--- config.mk ---
export PLATFORM = asap7
export DESIGN_NAME = axis_pack_fifo
export DESIGN_NICKNAME = d
export VERILOG_FILES = /design/src/rtl/axis_pack_fifo.sv
export SDC_FILE = /design/constraint.sdc
export NUM_CORES = 1
export LEC_CHECK = 0
export BUFFER_PORTS_ARGS = -buffer_cell BUFx2_ASAP7_75t_R
export CORE_MARGIN = 1.5
export CORE_UTILIZATION = 32
export CORNER = TC
export CTS_BUF_LIST = BUFx4_ASAP7_75t_R
export DETAILED_ROUTE_END_ITERATION = 8
export SLEW_MARGIN = 20
export SYNTH_ARGS = -nofsm -noshare
export SYNTH_HDL_FRONTEND = slang
export SYNTH_SLANG_ARGS = --single-unit
--- constraint.sdc ---
# times in ps, capacitances in fF
create_clock -name clk_i -period 2040 [get_ports clk_i]
set_input_delay 408 -clock clk_i [delete_from_list [all_inputs] [get_ports clk_i]]
set_output_delay 408 -clock clk_i [all_outputs]
set_load 2 [all_outputs]
--- src/rtl/axis_pack_fifo.sv ---
// Narrow-in / wide-out AXIS FIFO: packs OUT_MUX samples LSB-first per beat, tlast closes short beats.
// Define AXIS_PACK_FIFO_LEVEL_EN to add the registered m_axis_out_tlevel occupancy port.
module axis_pack_fifo #(
    parameter int unsigned DATA_WIDTH = 16,
    parameter int unsigned USER_WIDTH = 1,
    parameter int unsigned OUT_MUX    = 4,
    parameter int unsigned FIFO_LEN   = 16
) (
    input  logic                             clk_i,
    input  logic                             reset_i,
    input  logic [DATA_WIDTH-1:0]            s_axis_in_tdata,
    input  logic [USER_WIDTH-1:0]            s_axis_in_tuser,
    input  logic                             s_axis_in_tlast,
    input  logic                             s_axis_in_tvalid,
    output logic                             s_axis_in_tready,
    output logic [DATA_WIDTH*OUT_MUX-1:0]    m_axis_out_tdata,
    output logic [USER_WIDTH*OUT_MUX-1:0]    m_axis_out_tuser,
    output logic [OUT_MUX-1:0]               m_axis_out_tkeep,
    output logic                             m_axis_out_tlast,
    output logic                             m_axis_out_tvalid,
    input  logic                             m_axis_out_tready,
    output logic                             m_axis_out_tempty
`ifdef AXIS_PACK_FIFO_LEVEL_EN
    ,
    output logic [$clog2(FIFO_LEN):0]        m_axis_out_tlevel
`endif
);
    localparam int unsigned PTR_WIDTH = $clog2(FIFO_LEN);
    localparam int unsigned CNT_WIDTH = PTR_WIDTH + 1;

    typedef logic [CNT_WIDTH-1:0] ptr_t;

    logic [DATA_WIDTH-1:0] mem_data [FIFO_LEN];
    logic [USER_WIDTH-1:0] mem_user [FIFO_LEN];
    logic [FIFO_LEN-1:0]   mem_last;

    ptr_t wr_ptr_q, wr_ptr_d;
    ptr_t rd_ptr_q, rd_ptr_d;
    ptr_t last_cnt_q, last_cnt_d;
    ptr_t count, beat_len;
    logic full, wr_en, beat_avail, load, found;
    logic [PTR_WIDTH-1:0] rd_addr;

    logic [DATA_WIDTH*OUT_MUX-1:0] beat_data, tdata_q;
    logic [USER_WIDTH*OUT_MUX-1:0] beat_user, tuser_q;
    logic [OUT_MUX-1:0]            beat_keep, tkeep_q;
    logic                          beat_last, tlast_q;
    logic                          tvalid_q, tvalid_d;
    logic                          tempty_q, tempty_d;

    always_comb begin
        count      = wr_ptr_q - rd_ptr_q;
        full       = (count == ptr_t'(FIFO_LEN));
        wr_en      = s_axis_in_tvalid && !full;
        beat_avail = (count >= ptr_t'(OUT_MUX)) || (last_cnt_q != '0);
        load       = beat_avail && (!tvalid_q || m_axis_out_tready);
    end

    // Gather the window from rd_ptr, stopping after the first stored tlast.
    always_comb begin
        beat_data = '0;
        beat_user = '0;
        beat_keep = '0;
        beat_last = 1'b0;
        beat_len  = ptr_t'(OUT_MUX);
        found     = 1'b0;
        rd_addr   = '0;
        for (int unsigned i = 0; i < OUT_MUX; i++) begin
            rd_addr = rd_ptr_q[PTR_WIDTH-1:0] + PTR_WIDTH'(i);
            if (!found) begin
                beat_data[i*DATA_WIDTH +: DATA_WIDTH] = mem_data[rd_addr];
                beat_user[i*USER_WIDTH +: USER_WIDTH] = mem_user[rd_addr];
                beat_keep[i] = 1'b1;
                if (mem_last[rd_addr] && (ptr_t'(i) < count)) begin
                    found     = 1'b1;
                    beat_last = 1'b1;
                    beat_len  = ptr_t'(i + 1);
                end
            end
        end
    end

    always_comb begin
        wr_ptr_d   = wr_ptr_q + ptr_t'(wr_en);
        rd_ptr_d   = load ? rd_ptr_q + beat_len : rd_ptr_q;
        last_cnt_d = last_cnt_q + ptr_t'(wr_en && s_axis_in_tlast) - ptr_t'(load && beat_last);
        if (load) begin
            tvalid_d = 1'b1;
        end else if (m_axis_out_tready) begin
            tvalid_d = 1'b0;
        end else begin
            tvalid_d = tvalid_q;
        end
        tempty_d = (wr_ptr_d == rd_ptr_d) && !tvalid_d;
    end

    always_ff @(posedge clk_i) begin
        if (reset_i) begin
            wr_ptr_q   <= '0;
            rd_ptr_q   <= '0;
            last_cnt_q <= '0;
            tvalid_q   <= 1'b0;
            tempty_q   <= 1'b1;
            tdata_q    <= '0;
            tuser_q    <= '0;
            tkeep_q    <= '0;
            tlast_q    <= 1'b0;
        end else begin
            wr_ptr_q   <= wr_ptr_d;
            rd_ptr_q   <= rd_ptr_d;
            last_cnt_q <= last_cnt_d;
            tvalid_q   <= tvalid_d;
            tempty_q   <= tempty_d;
            if (load) begin
                tdata_q <= beat_data;
                tuser_q <= beat_user;
                tkeep_q <= beat_keep;
                tlast_q <= beat_last;
            end
        end
    end

    // Storage contents are never reset; pointers and last_cnt define what is live.
    always_ff @(posedge clk_i) begin
        if (wr_en && !reset_i) begin
            mem_data[wr_ptr_q[PTR_WIDTH-1:0]] <= s_axis_in_tdata;
            mem_user[wr_ptr_q[PTR_WIDTH-1:0]] <= s_axis_in_tuser;
            mem_last[wr_ptr_q[PTR_WIDTH-1:0]] <= s_axis_in_tlast;
        end
    end

    assign s_axis_in_tready  = !full;
    assign m_axis_out_tdata  = tdata_q;
    assign m_axis_out_tuser  = tuser_q;
    assign m_axis_out_tkeep  = tkeep_q;
    assign m_axis_out_tlast  = tlast_q;
    assign m_axis_out_tvalid = tvalid_q;
    assign m_axis_out_tempty = tempty_q;

`ifdef AXIS_PACK_FIFO_LEVEL_EN
    ptr_t level_q;

    always_ff @(posedge clk_i) begin
        if (reset_i) begin
            level_q <= '0;
        end else begin
            level_q <= wr_ptr_d - rd_ptr_d;
        end
    end

    assign m_axis_out_tlevel = level_q;
`endif

endmodule
# == Word-level counts from Yosys, hierarchy flattened ==
# Memory sizes are Yosys's and may differ from the RTL's. A register that Yosys moved wholly into a read port is not among the register bits.
# Index checks and enable logic that the tools add are counted.
# word_totals
n_memories,2
mem_bits_rw,272
register_bits,106
elab_cells,90
# mem_list
name,depth,word_bits,read_ports,rd_ports_with_merged_regs,write_ports,line_no,text
mem_data,16,16,4,1,1,33,logic [DATA_WIDTH-1:0] mem_data [FIFO_LEN];
mem_user,16,1,4,1,1,34,logic [USER_WIDTH-1:0] mem_user [FIFO_LEN];
# op_classes
n_reduce_logical,18
n_lt_le_gt_ge,11
n_mux,39
n_addsub,8
eq_ne,2
# op_table
cell,n
$mux W16,3
$mux W5,7
$lt A4 B5 Y1 const B,5
$mux W1,22
$bmux W1 S4,4
$bwmux W16,1
$logic_and A1 B1 Y1,11
$add A5 B1 Y5,2
$lt A1 B5 Y1 const A,2
$lt A2 B5 Y1 const A,2
$add A4 B2 Y4 const B,2
$add A5 B5 Y5,1
$eq A5 B5 Y1,1
$eq A5 B5 Y1 const B,1
$ge A5 B3 Y1 const B,1
$reduce_bool A5 Y1,1
$sub A5 B1 Y5,1
$sub A5 B5 Y5,1
$add A4 B1 Y4 const B,1
$demux W1 S4,1
$ge A4 B1 Y1 const B,1
$logic_not A1 Y1,4
$mux W3,1
$logic_or A1 B1 Y1,2

# == Depth between registers and ports, before layout ==
# logic_depth
word_depth,14
ltp_mapped,21
ltp_nobuf,17

# == Worst setup path after synthesis ==
# OpenSTA, ideal clock, no wires.
# synth_timing
path_type,flip-flop to output port
start,register rd_ptr_q[0]
end,output s_axis_in_tready
path_buffers,4
stages_incl_launch_ff,13
path_slack_ps,1212.9
required_time_ps,1632.0
arrival_ps,419.1
cell_sequence,DFFHQNx1 -> INVx1 -> BUFx2 -> BUFx2 -> BUFx2 -> BUFx2 -> NAND2x1 -> FAx1 -> XNOR2x2 -> XNOR2x2 -> AND3x1 -> AND3x1 -> INVx1
# synth_via
elab_chain_len,3
# synth_rtl
element,line_no,text
from (decl),38,"ptr_t rd_ptr_q, rd_ptr_d;"
from (signal assigned),110,rd_ptr_q <= rd_ptr_d;
$sub A5 B5 Y5,52,count = wr_ptr_q - rd_ptr_q;
$eq A5 B5 Y1,53,full = (count == ptr_t'(FIFO_LEN));
$logic_not A1 Y1,132,assign s_axis_in_tready = !full;
to (decl),15,"output logic s_axis_in_tready,"
# Every way passes these cells.

# == Worst setup path in the final report ==
# Ends and elaborated chain as after synthesis.

==> impl_metrics.json <==
{
  "status": "finished with violations",
  "violations": "design-rule violations",
  "rsz0062_at_grt": "false",
  "grt_pass1_vias": 24190,
  "wl_m3_mm": 5.221,
  "post_drt_wl_per_cell_um": 3.198,
  "slew_headroom_pct": 25.11,
  "overflow": 0,
  "drt-m2-wl_mm": 4.483,
  "cts_setup_buffers": 0,
  "fin_cells": 3568,
  "min_from": "m_axis_out_tdata[14]",
  "core-area_sq_mm": 0.001150,
  "dp_hpwl_mm": 6.953,
  "syn-num-nets": 3322,
  "p_leak_nw": 317.7,
  "synthCells": 3297,
  "die_width_um": 37.09,
  "grt_max_degree": 186,
  "io_pins": 98,
  "finalCritPeriodShare_pct": 49.57,
  "rrSetupSlack_ps": 1152,
  "synth_top_area_cell": "DFFHQNx1",
  "grt_usage_pct": 9.461,
  "layout_common_cells": "AO21x1 (533), DFFHQNx1 (374), OA211x2 (345), INVx1 (338), NAND2x1 (329)",
  "nets": 3226,
  "synth_top_area_share_pct": 29.64,
  "cts_resized": 0,
  "min_period_ps": 1011,
  "ir_drop_mv": 1.309,
  "synth-async-reset-ratio_pct": 0,
  "required_ps": 1632,
  "avgSynthCellArea_sq_um": 0.1128,
  "clk_pin_slew_worst_paths_ps": 18,
  "arrival_ps": 603,
  "htreeDepth": 3,
  "endpoint_kind": "output port",
  "ys.warnings.count": 3,
  "dieArea_sq_mm": 0.001376,
  "detail-route-antenna-nets": 0,
  "vias_per_cell": 8.379,
  "drcViolationCount": 1,
  "wl_m4_mm": 1.471,
  "clock_sinks": 378,
  "finalSetupViolations": 0,
  "place_congestion": 0.5736,
  "syn2layout_area_growth_pct": 2.372,
  "syn_area_sq_um": 371.9,
  "final_common_cell": "AO21x1",
  "fmax_mhz": 988.9,
  "reg2reg_from": "rd_ptr_q[1]",
  "dr.pass1.iters": 9,
  "hold_viol": 0,
  "routed_wl_mm": 11.41,
  "path_class": "reg -> out",
  "clock_path_buffers": 3,
  "drive_above_1_share_pct": 29.98,
  "grt_pass1_wl_mm": 15.99,
  "cts-buffers-inserted": 73,
  "worst_slew_pin_slew_ps": 239.7,
  "n_antenna_cell": 0,
  "crit_path_start": "rd_ptr_q[0]",
  "first_iter_violations": 889,
  "yosys-top-cells-area": "DFFHQNx1 (30%), AO21x1 (13%), OA211x2 (11%), NAND2x1 (7.7%), NOR2x1 (7.3%)",
  "ctsHoldBuffers": 0,
  "worstPathMaxFanout": 52,
  "worstHoldPathType": "reg -> reg",
  "synth_flop_cell": "DFFHQNx1",
  "setup_tns_ps": 0,
  "rows": 125,
  "placed_cells": 3438,
  "fillCellCount": 5610,
  "clk_root_buffer_cell": "BUFx4",
  "ys_seq_elements": 378,
  "seq_area_frac_synth_pct": 29.64,
  "clock_skew_ps": 8.290,
  "drv_slew": 0,
  "num_vias": 29900,
  "start_util_pct": 32.34,
  "fin_hold_ws_ps": 59.93,
  "cts_tree": "built",
  "cp-start-kind": "register",
  "die_h_um": 37.09,
  "power_density_mw_per_mm2": 3830,
  "clk_latency_ps": 108,
  "synthDistinctLibCells": 42,
  "cap_violations": 0,
  "portBuffers": 97
}
layout make-up:
cell class,count,area [sq um],area share (%)
multi-input combinational,2277,223.2,58.63
sequential,378,110.3,28.98
inverter,341,14.97,3.933
clock buffer,108,11.02,2.895
timing repair buffer,130,10.83,2.845
tap,313,9.127,2.397
clock inverter,21,1.225,0.3217
final timing paths:
check	to	cells after the start
worst min register to register	m_axis_out_tdata[14]	1
worst min-delay path	m_axis_out_tdata[14]	1
worst max-delay path	s_axis_in_tready	9
worst max register to register	last_cnt_q[2]	14
per-stage QoR:
step	area [sq um]	power (mW)	util, %	setup slack, ps
final	380.7	1.458	33.11	1029
after global routing	380.7	1.515	33.11	1000
after CTS	380.3	1.456	33.07	1031
after detailed placement	368.0	1.277	32.00	1149
after global placement	368.0	1.275	32.00	1153
after floorplan	371.9	1.146	-	1213
cells in the mapped netlist, types with 9 or more instances:
master      n
AOI21x1    26
AND2x2    122
OAI22x1    14
BUFx2     254
DFFHQNx1  378
OA211x2   345
OA21x2    175
AND3x1    115
AO21x1    534
NAND2x1   329
AOI22x1     9
BUFx3      33
OAI21x1    19
OR2x2      21
OR3x1     120
AO221x1    48
INVx1     339
XNOR2x2    23
NOR2x2      9
NOR2x1    311
metal layers:
metal	vias up	track usage, %	share of wire (%)
M1	11070	-	-
M2	16570	22.83	39
M3	2049	18.14	46
M4	199	3.656	13
M5	2	1.472	1.9
M6	0	0	0.096
M7	-	0	0
worst max-delay path, cell delays in order (launching register included):
cell	delay (ps)
DFFHQNx3	120
INVx3	95
NAND2x1	26
FAx1	46
XNOR2x2	49
XNOR2x2	34
AND3x1	37
AND3x1	28
INVx1	11
BUFx2	23
power breakdown:
group	leakage (nW)	total (mW)	switching (mW)	internal (mW)
Sequential	85.1	0.382	0.0670	0.315
Combinational	219	0.893	0.452	0.441
Clock	14.0	0.183	0.0872	0.0958
registers in the layout (all words and copies together), names as in the netlist:
name,count
m_axis_out_tuser,4
m_axis_out_tempty,1
mem_last,16
m_axis_out_tvalid,1
mem_data,256
m_axis_out_tdata,64
rd_ptr_q,5
last_cnt_q,5
wr_ptr_q,5
m_axis_out_tlast,1
m_axis_out_tkeep,4
mem_user,16
kinds of logic (layout without fill, tap and decap cells):
family	after synthesis	count (layout)	synth area share (%)
AO/OA/AOI/OAI	1196	1196	33.53
adder cells (fa/ha/maj)	4	4	0.1999
AND/OR/NAND/NOR	1046	1046	24.94
flip-flops	378	378	29.64
XOR/XNOR	31	31	1.349
buffers and inverters	642	600	10.35
(Power assumes the default switching activity.)
